File: config.mk
export PLATFORM = ihp-sg13g2
export DESIGN_NAME = alu_dispatch_arbiter
export DESIGN_NICKNAME = d
export VERILOG_FILES = /design/src/rtl/alu_dispatch_arbiter_pkg.sv /design/src/rtl/alu_bank_tracker.sv /design/src/rtl/alu_dispatch_arbiter.sv
export SDC_FILE = /design/constraint.sdc
export NUM_CORES = 1
export LEC_CHECK = 0
export ABC_CLOCK_PERIOD_IN_PS = 1600
export BUFFER_PORTS_ARGS = -buffer_cell sg13g2_buf_4
export CAP_MARGIN = 20
export CORE_MARGIN = 18
export CORE_UTILIZATION = 48
export CTS_CLUSTER_SIZE = 7
export DETAILED_ROUTE_END_ITERATION = 6
export HOLD_SLACK_MARGIN = 0.15
export PLACE_DENSITY = 0.84
export SLEW_MARGIN = 20
export SYNTH_ARGS = -nofsm -noshare
export SYNTH_HDL_FRONTEND = slang
export SYNTH_SLANG_ARGS = --single-unit
File: constraint.sdc
create_clock -name i_clock -period 1.6 [get_ports i_clock]
set_input_delay 0.08 -clock i_clock [delete_from_list [all_inputs] [get_ports i_clock]]
set_output_delay 0.08 -clock i_clock [all_outputs]
set_load 0.1 [all_outputs]
File: src/rtl/alu_dispatch_arbiter_pkg.sv
// Shared ALU command/response types plus the bank-tracker state enum and sizing constants.
package alu_dispatch_arbiter_pkg;

  localparam int unsigned NUM_ALU_BANKS  = 4;
  localparam int unsigned NUM_REQUESTERS = 4;

  typedef enum logic [2:0] {
    NOP        = 3'd0,
    ADD        = 3'd1,
    SUBTRACT   = 3'd2,
    MULTIPLY   = 3'd3,
    AND        = 3'd4,
    OR         = 3'd5,
    XOR        = 3'd6,
    SHIFT_LEFT = 3'd7
  } command_names_t;

  typedef enum logic [1:0] {
    NO_RESPONSE = 2'd0,
    SUCCESS     = 2'd1,
    OVERFLOW    = 2'd2,
    INVALID     = 2'd3
  } response_names_t;

  typedef struct packed {
    command_names_t command;
    logic [31:0]    data1;
    logic [31:0]    data2;
  } input_packet_t;

  typedef struct packed {
    response_names_t response;
    logic [31:0]     data;
  } output_packet_t;

  typedef enum logic [1:0] {
    StIdle  = 2'd0,
    StIssue = 2'd1,
    StBusy  = 2'd2
  } bank_state_t;

  // One-hot round-robin pick; the requester at ptr has the highest priority.
  function automatic logic [NUM_REQUESTERS-1:0] rr_pick(
    input logic [NUM_REQUESTERS-1:0] eligible,
    input logic [1:0]                ptr
  );
    logic [NUM_REQUESTERS-1:0] grant;
    logic [1:0]                idx;
    grant = '0;
    for (int k = NUM_REQUESTERS - 1; k >= 0; k--) begin
      idx = ptr + 2'(k);
      if (eligible[idx]) begin
        grant      = '0;
        grant[idx] = 1'b1;
      end
    end
    return grant;
  endfunction

endpackage

File: src/rtl/alu_bank_tracker.sv
// One ALU bank: IDLE -> ISSUE -> BUSY -> IDLE with captured packet and owner.
// Optional BUSY no-response watchdog enabled by macro ALU_TIMEOUT_EN.
module alu_bank_tracker
  import alu_dispatch_arbiter_pkg::*;
#(
  parameter int unsigned TIMEOUT_CYCLES = 16
) (
  input  logic           i_clock,
  input  logic           i_reset,
  input  logic           i_capture,
  input  input_packet_t  i_packet,
  input  logic [1:0]     i_owner,
  input  output_packet_t i_alu_result,
  output logic           o_idle,
  output input_packet_t  o_alu_input,
  output logic           o_done,
  output logic           o_timeout,
  output logic [1:0]     o_owner
);

  if (TIMEOUT_CYCLES < 2) begin : g_bad_timeout
    $error("TIMEOUT_CYCLES must be at least 2");
  end

  bank_state_t   r_state;
  bank_state_t   w_state_next;
  input_packet_t r_packet;
  logic [1:0]    r_owner;
  logic          w_has_response;
  logic          w_expired;

  assign w_has_response = (i_alu_result.response != NO_RESPONSE);

`ifdef ALU_TIMEOUT_EN
  localparam int unsigned CntW = $clog2(TIMEOUT_CYCLES);
  logic [CntW-1:0] r_busy_cnt;

  // Response in the expiry cycle wins, so expiry is masked by a response.
  assign w_expired = (r_state == StBusy) && !w_has_response &&
                     (r_busy_cnt == CntW'(TIMEOUT_CYCLES - 1));

  always_ff @(posedge i_clock) begin
    if (!i_reset || (r_state != StBusy)) begin
      r_busy_cnt <= '0;
    end else if (!w_expired) begin
      r_busy_cnt <= r_busy_cnt + CntW'(1);
    end
  end
`else
  assign w_expired = 1'b0;
`endif

  always_comb begin
    w_state_next = r_state;
    o_done       = 1'b0;
    o_alu_input  = '{command: NOP, data1: r_packet.data1, data2: r_packet.data2};
    unique case (r_state)
      StIdle: begin
        if (i_capture) w_state_next = StIssue;
      end
      StIssue: begin
        o_alu_input  = r_packet;
        w_state_next = StBusy;
      end
      StBusy: begin
        if (w_has_response) begin
          o_done       = 1'b1;
          w_state_next = StIdle;
        end else if (w_expired) begin
          w_state_next = StIdle;
        end
      end
      default: w_state_next = StIdle;
    endcase
  end

  always_ff @(posedge i_clock) begin
    if (!i_reset) begin
      r_state  <= StIdle;
      r_packet <= '0;
      r_owner  <= '0;
    end else begin
      r_state <= w_state_next;
      if (i_capture && (r_state == StIdle)) begin
        r_packet <= i_packet;
        r_owner  <= i_owner;
      end
    end
  end

  assign o_idle    = (r_state == StIdle);
  assign o_timeout = w_expired;
  assign o_owner   = r_owner;

endmodule

File: src/rtl/alu_dispatch_arbiter.sv
// Round-robin dispatch of four requesters onto four ALU banks with per-owner response routing.
// Macro ALU_TIMEOUT_EN enables per-bank BUSY timeouts reported on o_timeout_flag.
module alu_dispatch_arbiter
  import alu_dispatch_arbiter_pkg::*;
#(
  parameter int unsigned TIMEOUT_CYCLES = 16
) (
  input  logic                                 i_clock,
  input  logic                                 i_reset,
  input  logic           [NUM_REQUESTERS-1:0]  i_req_valid,
  input  input_packet_t  [NUM_REQUESTERS-1:0]  i_req_packet,
  output logic           [NUM_REQUESTERS-1:0]  o_req_ready,
  output input_packet_t  [NUM_ALU_BANKS-1:0]   o_alu_input_packet,
  input  output_packet_t [NUM_ALU_BANKS-1:0]   i_alu_output_packet,
  output logic           [NUM_REQUESTERS-1:0]  o_rsp_valid,
  output output_packet_t [NUM_REQUESTERS-1:0]  o_rsp_packet,
  output logic           [NUM_REQUESTERS-1:0]  o_timeout_flag
);

  logic           [1:0]                r_rr_ptr;
  logic           [NUM_REQUESTERS-1:0] r_outstanding;
  logic           [NUM_REQUESTERS-1:0] r_rsp_valid;
  output_packet_t [NUM_REQUESTERS-1:0] r_rsp_packet;

  logic [NUM_REQUESTERS-1:0] w_eligible;
  logic [NUM_REQUESTERS-1:0] w_grant;
  logic [NUM_REQUESTERS-1:0] w_release;
  logic [NUM_REQUESTERS-1:0] w_outstanding_next;
  logic [NUM_ALU_BANKS-1:0]  w_bank_idle;
  logic [NUM_ALU_BANKS-1:0]  w_bank_done;
  logic [NUM_ALU_BANKS-1:0]  w_bank_timeout;
  logic [NUM_ALU_BANKS-1:0]  w_capture;
  logic [1:0]                w_bank_owner [NUM_ALU_BANKS];
  logic [1:0]                w_grant_id;
  logic [1:0]                w_bank_sel;
  input_packet_t             w_grant_packet;

  always_comb begin
    for (int i = 0; i < NUM_REQUESTERS; i++) begin
      w_eligible[i] = i_req_valid[i] && (i_req_packet[i].command != NOP) && !r_outstanding[i];
    end
    w_grant = (|w_bank_idle) ? rr_pick(w_eligible, r_rr_ptr) : '0;
  end

  // Encode the winner and pick the lowest-index idle bank.
  always_comb begin
    w_grant_id = '0;
    for (int i = NUM_REQUESTERS - 1; i >= 0; i--) begin
      if (w_grant[i]) w_grant_id = 2'(i);
    end
    w_bank_sel = '0;
    for (int b = NUM_ALU_BANKS - 1; b >= 0; b--) begin
      if (w_bank_idle[b]) w_bank_sel = 2'(b);
    end
    w_capture = '0;
    if (|w_grant) w_capture[w_bank_sel] = 1'b1;
    w_grant_packet = i_req_packet[w_grant_id];
  end

  always_comb begin
    w_release = '0;
    for (int b = 0; b < NUM_ALU_BANKS; b++) begin
      if (w_bank_done[b] || w_bank_timeout[b]) w_release[w_bank_owner[b]] = 1'b1;
    end
    w_outstanding_next = (r_outstanding | w_grant) & ~w_release;
  end

  for (genvar b = 0; b < NUM_ALU_BANKS; b++) begin : g_bank
    alu_bank_tracker #(
      .TIMEOUT_CYCLES(TIMEOUT_CYCLES)
    ) u_tracker (
      .i_clock     (i_clock),
      .i_reset     (i_reset),
      .i_capture   (w_capture[b]),
      .i_packet    (w_grant_packet),
      .i_owner     (w_grant_id),
      .i_alu_result(i_alu_output_packet[b]),
      .o_idle      (w_bank_idle[b]),
      .o_alu_input (o_alu_input_packet[b]),
      .o_done      (w_bank_done[b]),
      .o_timeout   (w_bank_timeout[b]),
      .o_owner     (w_bank_owner[b])
    );
  end

  always_ff @(posedge i_clock) begin
    if (!i_reset) begin
      r_rr_ptr      <= '0;
      r_outstanding <= '0;
      r_rsp_valid   <= '0;
      r_rsp_packet  <= '0;
    end else begin
      r_rsp_valid   <= '0;
      r_outstanding <= w_outstanding_next;
      if (|w_grant) r_rr_ptr <= w_grant_id + 2'd1;
      for (int b = 0; b < NUM_ALU_BANKS; b++) begin
        if (w_bank_done[b]) begin
          r_rsp_valid[w_bank_owner[b]]  <= 1'b1;
          r_rsp_packet[w_bank_owner[b]] <= i_alu_output_packet[b];
        end
      end
    end
  end

`ifdef ALU_TIMEOUT_EN
  logic [NUM_REQUESTERS-1:0] r_timeout_flag;

  always_ff @(posedge i_clock) begin
    if (!i_reset) begin
      r_timeout_flag <= '0;
    end else begin
      r_timeout_flag <= '0;
      for (int b = 0; b < NUM_ALU_BANKS; b++) begin
        if (w_bank_timeout[b]) r_timeout_flag[w_bank_owner[b]] <= 1'b1;
      end
    end
  end

  assign o_timeout_flag = r_timeout_flag;
`else
  assign o_timeout_flag = '0;
`endif

  assign o_req_ready  = w_grant;
  assign o_rsp_valid  = r_rsp_valid;
  assign o_rsp_packet = r_rsp_packet;

endmodule
Word-level counts from Yosys, hierarchy flattened

Cells that the tools add are included.

Register bits after elaboration: 430
Bits of input ports: 410
Output and inout bits: 416
Word-level logic and storage cells: 217

Add/sub/neg operators: 4
$lt $le $gt $ge: 19
Eq/ne operators: 16
Mux-type cells: 95
Bitwise gates (word level): 9
Reductions and logical operators: 43

Operators with widths:

| operator                                                          | number |
|---|---|
| 2-to-1 mux 136 bit                                                | 7 |
| bitwise mux 136 bit                                               | 4 |
| 2-to-1 mux 67 bit                                                 | 5 |
| demux 34 bit (select 2 bit)                                       | 4 |
| 2-to-1 mux 34 bit                                                 | 4 |
| binary-select mux 67 bit (select 2 bit)                           | 1 |
| 2-to-1 mux 4 bit                                                  | 16 |
| 2-to-1 mux 2 bit                                                  | 16 |
| less-than comparator 2 x 3 -> 1 bit, second input constant        | 10 |
| bitwise OR 4 bit                                                  | 7 |
| one-hot mux 2 bit (3 select lines)                                | 4 |
| logical AND 1 bit                                                 | 21 |
| 2-to-1 mux 1 bit                                                  | 21 |
| demux 1 bit (select 2 bit)                                        | 9 |
| greater-or-equal comparator 2 x 1 -> 1 bit, second input constant | 9 |
| nonzero test 3 bit                                                | 4 |
| binary-select mux 1 bit (select 2 bit)                            | 4 |
| == test 2 x 1 -> 1 bit, second input constant                     | 4 |
| == test 2 bit, second input constant                              | 4 |
| logical NOT 2 bit                                                 | 4 |
| inequality test 2 x 1 -> 1 bit, second input constant             | 4 |
| inequality test 2 bit, second input constant                      | 4 |
| AND reduction 2 bit                                               | 4 |
| nonzero test 2 bit                                                | 4 |
| other kinds (6)                                                   | 12 |

Longest topological paths before layout

Gate-level depths: netlist of the first run.

Depth after elaboration: 16
Depth in mapped cells: 13
Mapped depth without buffers: 8

Hierarchy

From an unflattened synthesis of the first run, not the netlist that was laid out.

Cell total of the unflattened synthesis: 3388
Area, all modules: 50518.9 um2

By module, submodules not included:

| module               | instances | cells an instance | area each (um2) | sequential area each (um2) |
|---|---|---|---|---|
| alu_bank_tracker     | 4         | 397               | 6640.7          | 3478.2 |
| alu_dispatch_arbiter | 1         | 1800              | 23956.1         | 7152.4 |

Worst setup path after synthesis of the first run

No wires, ideal clock.

Path kind: register to register
From: reg g_bank[1].u_tracker.r_state[1]
To: reg g_bank[0].u_tracker.r_owner[1]
Library setup time: 0.122 ns
Arrival time: 1.447 ns
Data required time: 1.478 ns
Path slack: 0.031 ns
Stages on the path, launching flop included: 12
Buffers on the path: 3
Period minus slack after synthesis: 1.569 ns
Cell sequence: dfrbpq_1 > buf_8 > nor2_2 > nor4_2 > nor4_2 > nand2_1 > buf_4 > buf_2 > inv_1 > o21ai_1 > a22oi_1 > nor2_1

Elaborated cells between the ends (all ways): 17
Those cells by class: 2 x order compare; 10 x mux; 5 x reduce/logical

RTL lines:

| what                   | RTL line                   | RTL |
|---|---|---|
| from (decl)            | alu_bank_tracker.sv:25     | `bank_state_t r_state;` |
| from (signal assigned) | alu_bank_tracker.sv:79     | `r_state <= StIdle;` |
| from (signal assigned) | alu_bank_tracker.sv:83     | `r_state <= w_state_next;` |
| logical NOT 2 bit (*)  | alu_bank_tracker.sv:91     | `assign o_idle = (r_state == StIdle);` |
| OR reduction 4 bit (*) | alu_dispatch_arbiter.sv:42 | `w_grant = (\|w_bank_idle) ? rr_pick(w_eligible, r_rr_ptr) : '0;` |
| 2-to-1 mux 4 bit (*)   | alu_dispatch_arbiter.sv:42 |  |
| via o_req_ready[1]     | alu_dispatch_arbiter.sv:12 | `output logic [NUM_REQUESTERS-1:0] o_req_ready,` |
| OR reduction 4 bit     | alu_dispatch_arbiter.sv:56 | `if (\|w_grant) w_capture[w_bank_sel] = 1'b1;` |
| 2-to-1 mux 4 bit       | alu_dispatch_arbiter.sv:56 |  |
| logical AND 1 bit      | alu_bank_tracker.sv:84     | `if (i_capture && (r_state == StIdle)) begin` |
| to (signal assigned)   | alu_bank_tracker.sv:86     | `r_owner <= i_owner;` |
| to (decl)              | alu_bank_tracker.sv:28     | `logic [1:0] r_owner;` |

Mark *: on every way through the listed nets, which the timed path passes. The rest lies on a longest branch.
A chain may end at the register's enable or synchronous reset.

Worst setup path in the final report of the first run

From: reg r_outstanding[2]
To: reg g_bank[1].u_tracker.r_packet[9] in the netlist's numbering

Longest elaborated chain between the ends: 15
Elaborated cells between the ends (all ways): 24
Those cells by class: 20 x mux; 4 x reduce/logical

RTL lines:

| what                                    | RTL line                       | RTL |
|---|---|---|
| from (decl)                             | alu_dispatch_arbiter.sv:21     | `logic [NUM_REQUESTERS-1:0] r_outstanding;` |
| from (signal assigned)                  | alu_dispatch_arbiter.sv:94     | `r_outstanding <= w_outstanding_next;` |
| logical NOT 1 bit (*)                   | alu_dispatch_arbiter.sv:40     | `w_eligible[i] = i_req_valid[i] && (i_req_packet[i].command != NOP) && !r_outstanding[i];` |
| logical AND 1 bit (*)                   | alu_dispatch_arbiter.sv:40     |  |
| binary-select mux 1 bit (select 2 bit)  | alu_dispatch_arbiter_pkg.sv:52 | `if (eligible[idx]) begin` |
| 2-to-1 mux 1 bit (not written as such)  | alu_dispatch_arbiter_pkg.sv:52 |  |
| 2-to-1 mux 4 bit (3 in a row)           | alu_dispatch_arbiter_pkg.sv:52 |  |
| 2-to-1 mux 4 bit (*)                    | alu_dispatch_arbiter_pkg.sv:52 |  |
| 2-to-1 mux 4 bit (*)                    | alu_dispatch_arbiter.sv:42     |  |
| 2-to-1 mux 2 bit (4 in a row)           | alu_dispatch_arbiter.sv:49     | `if (w_grant[i]) w_grant_id = 2'(i);` |
| binary-select mux 67 bit (select 2 bit) | alu_dispatch_arbiter.sv:57     | `w_grant_packet = i_req_packet[w_grant_id];` |
| 2-to-1 mux 67 bit (not written as such) | alu_dispatch_arbiter.sv:57     |  |
| to (signal assigned)                    | alu_bank_tracker.sv:85         | `r_packet <= i_packet;` |
| to (decl)                               | alu_bank_tracker.sv:27         | `input_packet_t r_packet;` |

Every way passes the cells marked *; elsewhere a longest branch is shown, timed or not. The select of a mux whose other input is x is not followed.

==> flow_metrics.env, run 1 <==
export IMPL_outcome="complete, but fails checks"
export IMPL_violations="max-fanout violations, negative setup slack"
export IMPL_fillCellCount=3151
export IMPL_dieArea_um2=116000
export IMPL_p_sw_uw=15100
export IMPL_port_buffers=821
export IMPL_synth_avg_cell_area_um2=15.8
export IMPL_seqPwrFrac=0.393
export IMPL_path_class="reg2reg"
export IMPL_grt_ovfl_total=0
export IMPL_htreeDepth=4
export IMPL_rsz0062_at_grt="yes"
export IMPL_fin_cells=4410
export IMPL_setup_viol=330
export IMPL_path_cells="nand2b_2, buf_1, nor2_2, buf_1, nand2b_1, a21o_1, and2_2, buf_8, buf_8, buf_8, buf_1, a221oi_1, buf_4, a221oi_1"
export IMPL_pin_count=826
export IMPL_drtIter0Drc=4602
export IMPL_placed_cell_area_um2=59700
export IMPL_holdCritPathClass="in2reg"
export IMPL_drive_gt1_frac=0.293
export IMPL_die_h_um=340
export IMPL_route_detailed_drc=0
export IMPL_vias=31800
export IMPL_cpPeakStageDelay_ps=360
export IMPL_rows=80
export IMPL_fin_area_um2=69400
export IMPL_swShare=0.339
export IMPL_critPathMaxFanout=5
export IMPL_min_period_ps=2110
export IMPL_start_util=0.484
export IMPL_layout_commonest_cell="buf_4"
export IMPL_area_growth_pct=56.1
export IMPL_postLayoutCoreUtil=0.755
export IMPL_cts_max_path_buffers=3
export IMPL_arrival_ps=2320
export IMPL_vias_per_cell=7.22
export IMPL_dr_pass1_iters=6
export IMPL_power_share_combinational=0.356
export IMPL_grt_pass1_wl_um=254000
export IMPL_die_x_um=340
export IMPL_synth_seq_cells=430
export IMPL_worst_slack_ps=-511
export IMPL_yosysWarningCount=1
export IMPL_clkPwrFrac=0.251
export IMPL_dpl_hpwl_um=127000
export IMPL_layout_common_cells="875 x buf_4, 571 x a221oi_1, 430 x tiehi, 425 x dfrbpq_1, 349 x inv_1"
export IMPL_clock_skew_final_ps=30.8
export IMPL_postSynthCellCount=2807
export IMPL_design_core_area_um2=91900
export IMPL_final_nets=4819
export IMPL_cts_tree="built"
export IMPL_gp_congestion=0.689
export IMPL_insertion_delay_ps=350
export IMPL_crit_path_end_kind="flip-flop"
export IMPL_cp_required_ps=1810
export IMPL_nWellTaps=0
export IMPL_drv_fanout=1
export IMPL_track_usage=0.196
export IMPL_p_leak_uw=2.23
export IMPL_wirelength_um=198000
export IMPL_finalCritPeriodShare=1.32
export IMPL_cts_sinks=430
export IMPL_powerDensity_nw_per_um2=641
export IMPL_cts_inserted_buffers=79
export IMPL_peakVddDrop_mv=11.7
export IMPL_fmax_ghz=0.474
export IMPL_grt_pass1_vias=28900
export IMPL_slew_headroom=0.821
export IMPL_slew_viol_final=0
export IMPL_yosysSeqAreaShare=0.474
export IMPL_antenna_found_initial=0
export IMPL_netlist_area_um2=44500
export IMPL_crit_path_start_kind="flip-flop"
export IMPL_p_int_uw=29400
export IMPL_grt_max_degree=17
export IMPL_slowest_stage="a221oi_1"
export IMPL_synth_cell_types=33
export IMPL_wl_per_cell_um=44.8
export IMPL_place_inst=4002
export IMPL_hold_viol_final=0
export IMPL_tightest_slew_ps=449
export IMPL_max_cap_viol_count=0
export IMPL_clkTransAtPathRegs_ps=20
export IMPL_ant_nets=0
export IMPL_antenna_cells=0
export IMPL_cts_root_buf="buf_16"
-- path summary, 6_finish.rpt --
kind / slack [ps] / start / to / cells past startpoint
worst max-delay path: -510 / r_outstanding[2]$_SDFF_PN0_ / g_bank[1].u_tracker.r_packet[9]$_SDFFE_PN0P_ / 14
worst min-delay path: 200 / i_req_packet[195] / g_bank[3].u_tracker.r_packet[61]$_SDFFE_PN0P_ / 4
worst max register to register: -510 / r_outstanding[2]$_SDFF_PN0_ / g_bank[1].u_tracker.r_packet[9]$_SDFFE_PN0P_ / 14
worst min register to register: 300 / g_bank[3].u_tracker.r_packet[51]$_SDFFE_PN0P_ / g_bank[3].u_tracker.r_packet[51]$_SDFFE_PN0P_ / 2
-- per-layer routing --
| layer | vias to the layer above | wire [um] | track usage | share of wire |
|---|---|---|---|---|
| Metal1 | 12900 | - | - | - |
| Metal2 | 14800 | 81800 | 0.458 | 0.41 |
| Metal3 | 3765 | 79100 | 0.297 | 0.40 |
| Metal4 | 314 | 33300 | 0.0456 | 0.17 |
| Metal5 | - | 3390 | 0.00378 | 0.017 |
-- power by group through the flow --
| stage | Clock (uW) | Sequential [uW] | Combinational, uW |
|---|---|---|---|
| global route | 11500 | 17600 | 16200 |
| detailed placement | 0 | 17400 | 13000 |
| finish | 11200 | 17500 | 15800 |
| CTS | 10900 | 17300 | 14200 |
| global placement | 0 | 17400 | 12900 |
| floorplan | 0 | 17500 | 8760 |
-- repair_timing --
action	in CTS	in global routing
pin swaps	51	88
hold endpoints to repair	341	12
hold buffers	230	5
endpoints found under the setup margin	321	422
gates cloned	0	0
resized for setup	109	97
setup buffers	57	56
-- synth_stat cells, drive strengths merged --
cell type / count / area share
inv: 355 / 0.044
and4: 1 / 0.00033
dfrbpq: 430 / 0.47
mux2: 4 / 0.0016
nand2: 18 / 0.0029
and2: 18 / 0.0037
nand3b: 1 / 0.00029
a21oi: 9 / 0.0018
buf: 626 / 0.13
a22oi: 13 / 0.0032
a221oi: 571 / 0.19
and3: 2 / 0.00057
nor4: 47 / 0.012
nor2: 202 / 0.033
nand2b: 77 / 0.016
nand4: 3 / 0.00073
or2: 4 / 0.00082
nor2b: 83 / 0.017
nand3: 72 / 0.015
o21ai: 81 / 0.017
tielo: 1 / 0.00016
nor3: 146 / 0.030
tiehi: 1 / 0.00016
or3: 6 / 0.0017
a21o: 36 / 0.010
-- worst max-delay path, delay by kind of cell, from the launching register on --
family                 cells  cell delay, ps
buffers and inverters      7             770
and+or+nand+nor            4             420
AOI/OAI and AO/OA          3             600
DFF                        1             190
-- sequential cells by signal (all words and copies together) (netlist names) --
name and count:
o_rsp_packet 136, r_rr_ptr 2, g_bank.u_tracker.r_state 8, o_rsp_valid 4
g_bank.u_tracker.o_owner 8, r_outstanding 4, g_bank.u_tracker.r_packet 268
-- metrics by stage --
stage / TNS, ps / power [uW] / setup WS [ps] / hold slack (ps)
detailed placement: -72620 / 30400 / -484 / 265
finish: -93980 / 44500 / -511 / 201
global placement: -56560 / 30200 / -418 / 261
CTS: -50870 / 42400 / -283 / 150
floorplan: 0 / 26200 / 30.8 / 227
global route: -121400 / 45300 / -551 / 53.8
-- cells by family (layout without fill, tap and decap cells) --
| kind of cell | Yosys count | count (layout) | share of synthesized area |
|---|---|---|---|
| buf+inv | 981 | 2152 | 0.172 |
| compound gates | 710 | 710 | 0.218 |
| other cells | 2 | 434 | 0.000326 |
| mux | 4 | 4 | 0.00163 |
| flops | 430 | 430 | 0.474 |
| simple gates | 680 | 680 | 0.134 |
-- cell type report --
cell class	count	area, um^2	share of cell area
Timing Repair Buffer	1715	23600	0.339
Sequential cell	430	21100	0.304
Clock inverter	1	10.9	0.000157
Tie cell	434	3150	0.0454
Multi-Input combinational cell	1394	16000	0.230
Inverter	355	1960	0.0282
Clock buffer	81	3670	0.0529
(Power assumes the default switching activity.)
==> run 2: changes to the inputs <==
--- a/config.mk
+++ b/config.mk
@@ -5,15 +5,16 @@
 export SDC_FILE = /design/constraint.sdc
 export NUM_CORES = 1
 export LEC_CHECK = 0
-export ABC_CLOCK_PERIOD_IN_PS = 1600
+export ABC_CLOCK_PERIOD_IN_PS = 2000
 export BUFFER_PORTS_ARGS = -buffer_cell sg13g2_buf_4
 export CAP_MARGIN = 20
 export CORE_MARGIN = 18
-export CORE_UTILIZATION = 48
+export CORE_UTILIZATION = 53
 export CTS_CLUSTER_SIZE = 7
 export DETAILED_ROUTE_END_ITERATION = 6
 export HOLD_SLACK_MARGIN = 0.15
-export PLACE_DENSITY = 0.84
+export PLACE_DENSITY = 0.87
+export RECOVER_POWER = 25
 export SLEW_MARGIN = 20
 export SYNTH_ARGS = -nofsm -noshare
 export SYNTH_HDL_FRONTEND = slang
==> constraint.sdc (replaced) <==
create_clock -name i_clock -period 2 [get_ports i_clock]
set_input_delay 0.1 -clock i_clock [delete_from_list [all_inputs] [get_ports i_clock]]
set_output_delay 0.1 -clock i_clock [all_outputs]
set_load 0.1 [all_outputs]
==> run 2 against run 1 <==
  * The flow still finishes with violations (max-fanout violations, negative setup slack)
  * Via count down 6.6%
  * Die area down 8.5%
  * Sequential power down 21%
  * Critical path type is now in2reg
  * Largest power group unchanged
==> flow_metrics.env, run 2 (synthesis results as in run 1) <==
export IMPL_track_usage=0.195
export IMPL_cpPeakStageDelay_ps=430
export IMPL_route_detailed_drc=0
export IMPL_seqPwrFrac=0.421
export IMPL_clock_skew_final_ps=12.6
export IMPL_wl_metal3_um=70900
export IMPL_tightest_slew_ps=572
export IMPL_antenna_found_initial=1
export IMPL_grt_max_degree=17
export IMPL_r2r_start="g_bank[3].u_tracker.r_state[1]$_SDFFE_PN0P_"
export IMPL_die_h_um=326
export IMPL_start_util=0.536
export IMPL_vias_per_cell=7.06
export IMPL_pin_count=826
export IMPL_max_cap_viol_count=0
export IMPL_clkPwrFrac=0.266
export IMPL_hold_viol_final=0
export IMPL_grt_pass1_wl_um=234000
export IMPL_fin_cells=4206
export IMPL_grt_ovfl_total=0
export IMPL_crit_path_end_kind="flip-flop"
export IMPL_holdPathStages=4
export IMPL_slowest_stage="dlygate4sd3_1"
export IMPL_r2r_setup_slack_ps=10
export IMPL_hold_path_startpoint="i_req_packet[142]"
export IMPL_dieArea_um2=106000
export IMPL_place_inst=3885
export IMPL_gp_congestion=0.696
export IMPL_rows=76
export IMPL_cts_max_path_buffers=3
export IMPL_crit_reg2reg_capture="g_bank[2].u_tracker.r_packet[43]$_SDFFE_PN0P_"
export IMPL_dr_wl_metal4_um=23100
export IMPL_slew_viol_final=0
export IMPL_path_class="in2reg"
export IMPL_powerDensity_nw_per_um2=518
export IMPL_cts_root_buf="buf_16"
export IMPL_dpl_hpwl_um=120000
export IMPL_power_share_combinational=0.312
export IMPL_rsz0062_at_grt="yes"
export IMPL_min_period_ps=2010
export IMPL_p_leak_uw=1.85
export IMPL_cp_required_ps=2190
export IMPL_design_core_area_um2=83000
export IMPL_p_int_uw=21900
export IMPL_cpMostUsedCell="buf_4"
export IMPL_cts_sinks=430
export IMPL_insertion_delay_ps=320
export IMPL_htreeDepth=4
export IMPL_p_sw_uw=10900
export IMPL_drtIter0Drc=3735
export IMPL_worst_slack_ps=-5.68
export IMPL_path_cells="dlygate4sd3_1, buf_4, nor2_1, nor4_2, nor2b_1, buf_4, buf_4, buf_4, a221oi_1, nor3_1, dlygate4sd3_1, a221oi_1, nor2_2"
export IMPL_cp_buffers_inverters=6
export IMPL_layout_common_cells="636 x buf_4, 571 x a221oi_1, 563 x buf_1, 430 x tiehi, 428 x dfrbpq_1"
export IMPL_layout_commonest_cell="buf_4"
export IMPL_nWellTaps=0
export IMPL_slew_headroom=0.772
export IMPL_area_growth_pct=42.9
export IMPL_swShare=0.333
export IMPL_reg2reg_depth=11
export IMPL_ant_nets=0
export IMPL_crit_path_start_kind="input pin"
export IMPL_violations="max-fanout violations, negative setup slack"
export IMPL_hold_end="g_bank[3].u_tracker.r_packet[8]$_SDFFE_PN0P_"
export IMPL_wirelength_um=170000
export IMPL_outcome="complete, but fails checks"
export IMPL_finalCritPeriodShare=1.00
export IMPL_die_x_um=326
export IMPL_holdCritPathClass="in2reg"
export IMPL_fmax_ghz=0.499
export IMPL_drive_gt1_frac=0.207
export IMPL_port_buffers=821
export IMPL_setup_viol=1
export IMPL_arrival_ps=2190
export IMPL_vias=29700
export IMPL_clkTransAtPathRegs_ps=30
export IMPL_largest_reg_flops=268
export IMPL_dr_pass1_iters=6
export IMPL_wl_metal2_um=73400
export IMPL_largest_register="g_bank.u_tracker.r_packet"
export IMPL_peakVddDrop_mv=9.95
export IMPL_cts_tree="built"
export IMPL_drv_fanout=1
export IMPL_crit_family="buffers and inverters"
export IMPL_setup_tns_ps=-5.68
export IMPL_final_nets=4614
export IMPL_cts_inserted_buffers=79
export IMPL_wl_per_cell_um=40.4
export IMPL_critPathMaxFanout=8
export IMPL_grt_pass1_vias=27500
run 2: tightest hold or removal path: stages:
cell      delay [ps]
buf_4             60
a221oi_1          60
buf_2            110
a221oi_1          90
run 2: stage by stage:
stage	power [uW]	instance area, um^2	hold slack (ps)	util	setup WS (ps)
2_1_floorplan	21000	47600	247	-	431
3_3_place_gp	23500	57500	287	0.692	-5.50
3_5_place_dp	23700	57500	292	0.692	-35.6
4_1_cts	32700	64200	150	0.774	2.89
5_1_grt	33700	63500	154	0.765	-92.8
6_report	32900	63500	184	0.765	-5.68
run 2: area by class of cell:
class | count | area, um^2
Sequential cell | 430 | 21100
Fill cell | 3008 | 19500
Inverter | 355 | 1940
Clock inverter | 1 | 10.9
Clock buffer | 81 | 3670
Timing Repair Buffer | 1510 | 17800
Multi-Input combinational cell | 1394 | 15900
Antenna cell | 1 | 5.44
Tie cell | 434 | 3150
run 2: routing by layer:
metal   track usage  vias up  part of all wire
Metal1            -    12500                 -
Metal2        0.467    13700              0.43
Metal3        0.298     3113              0.42
Metal4       0.0338      330              0.14
Metal5      0.00243        -             0.015
run 2: worst max path at each step:
stage               slack, ps  cells after the start                                         from                                            end
global route              -90                     11  g_bank[3].u_tracker.r_state[1]$_SDFFE_PN0P_  g_bank[3].u_tracker.r_packet[56]$_SDFFE_PN0P_
detailed placement        -40                     11  g_bank[1].u_tracker.r_state[1]$_SDFFE_PN0P_   g_bank[0].u_tracker.r_packet[4]$_SDFFE_PN0P_
CTS                         3                      9  g_bank[1].u_tracker.r_state[1]$_SDFFE_PN0P_  g_bank[0].u_tracker.r_packet[14]$_SDFFE_PN0P_
global placement           -5                     10                             i_req_packet[66]  g_bank[0].u_tracker.r_packet[24]$_SDFFE_PN0P_
floorplan                 430                     11  g_bank[1].u_tracker.r_state[1]$_SDFFE_PN0P_    g_bank[0].u_tracker.o_owner[1]$_SDFFE_PN0P_
finish                     -6                     13                      i_alu_output_packet[33]                     o_rsp_packet[3]$_SDFF_PN0_
run 2: power by group through the flow:
stage	clock network, uW	logic, uW	registers [uW]
3_3_place_gp	0	9630	13900
6_report	8760	10300	13900
3_5_place_dp	0	9750	13900
5_1_grt	9050	10700	13900
2_1_floorplan	0	7010	14000
4_1_cts	8690	10100	13900
run 2: repair_timing:
item                       in CTS  in global routing
pin swaps                       4                 22
hold buffers                  185                  9
setup buffers                   4                 41
hold endpoints to repair      197                 13
setup endpoints to repair      26                330
resized for setup               1                 69
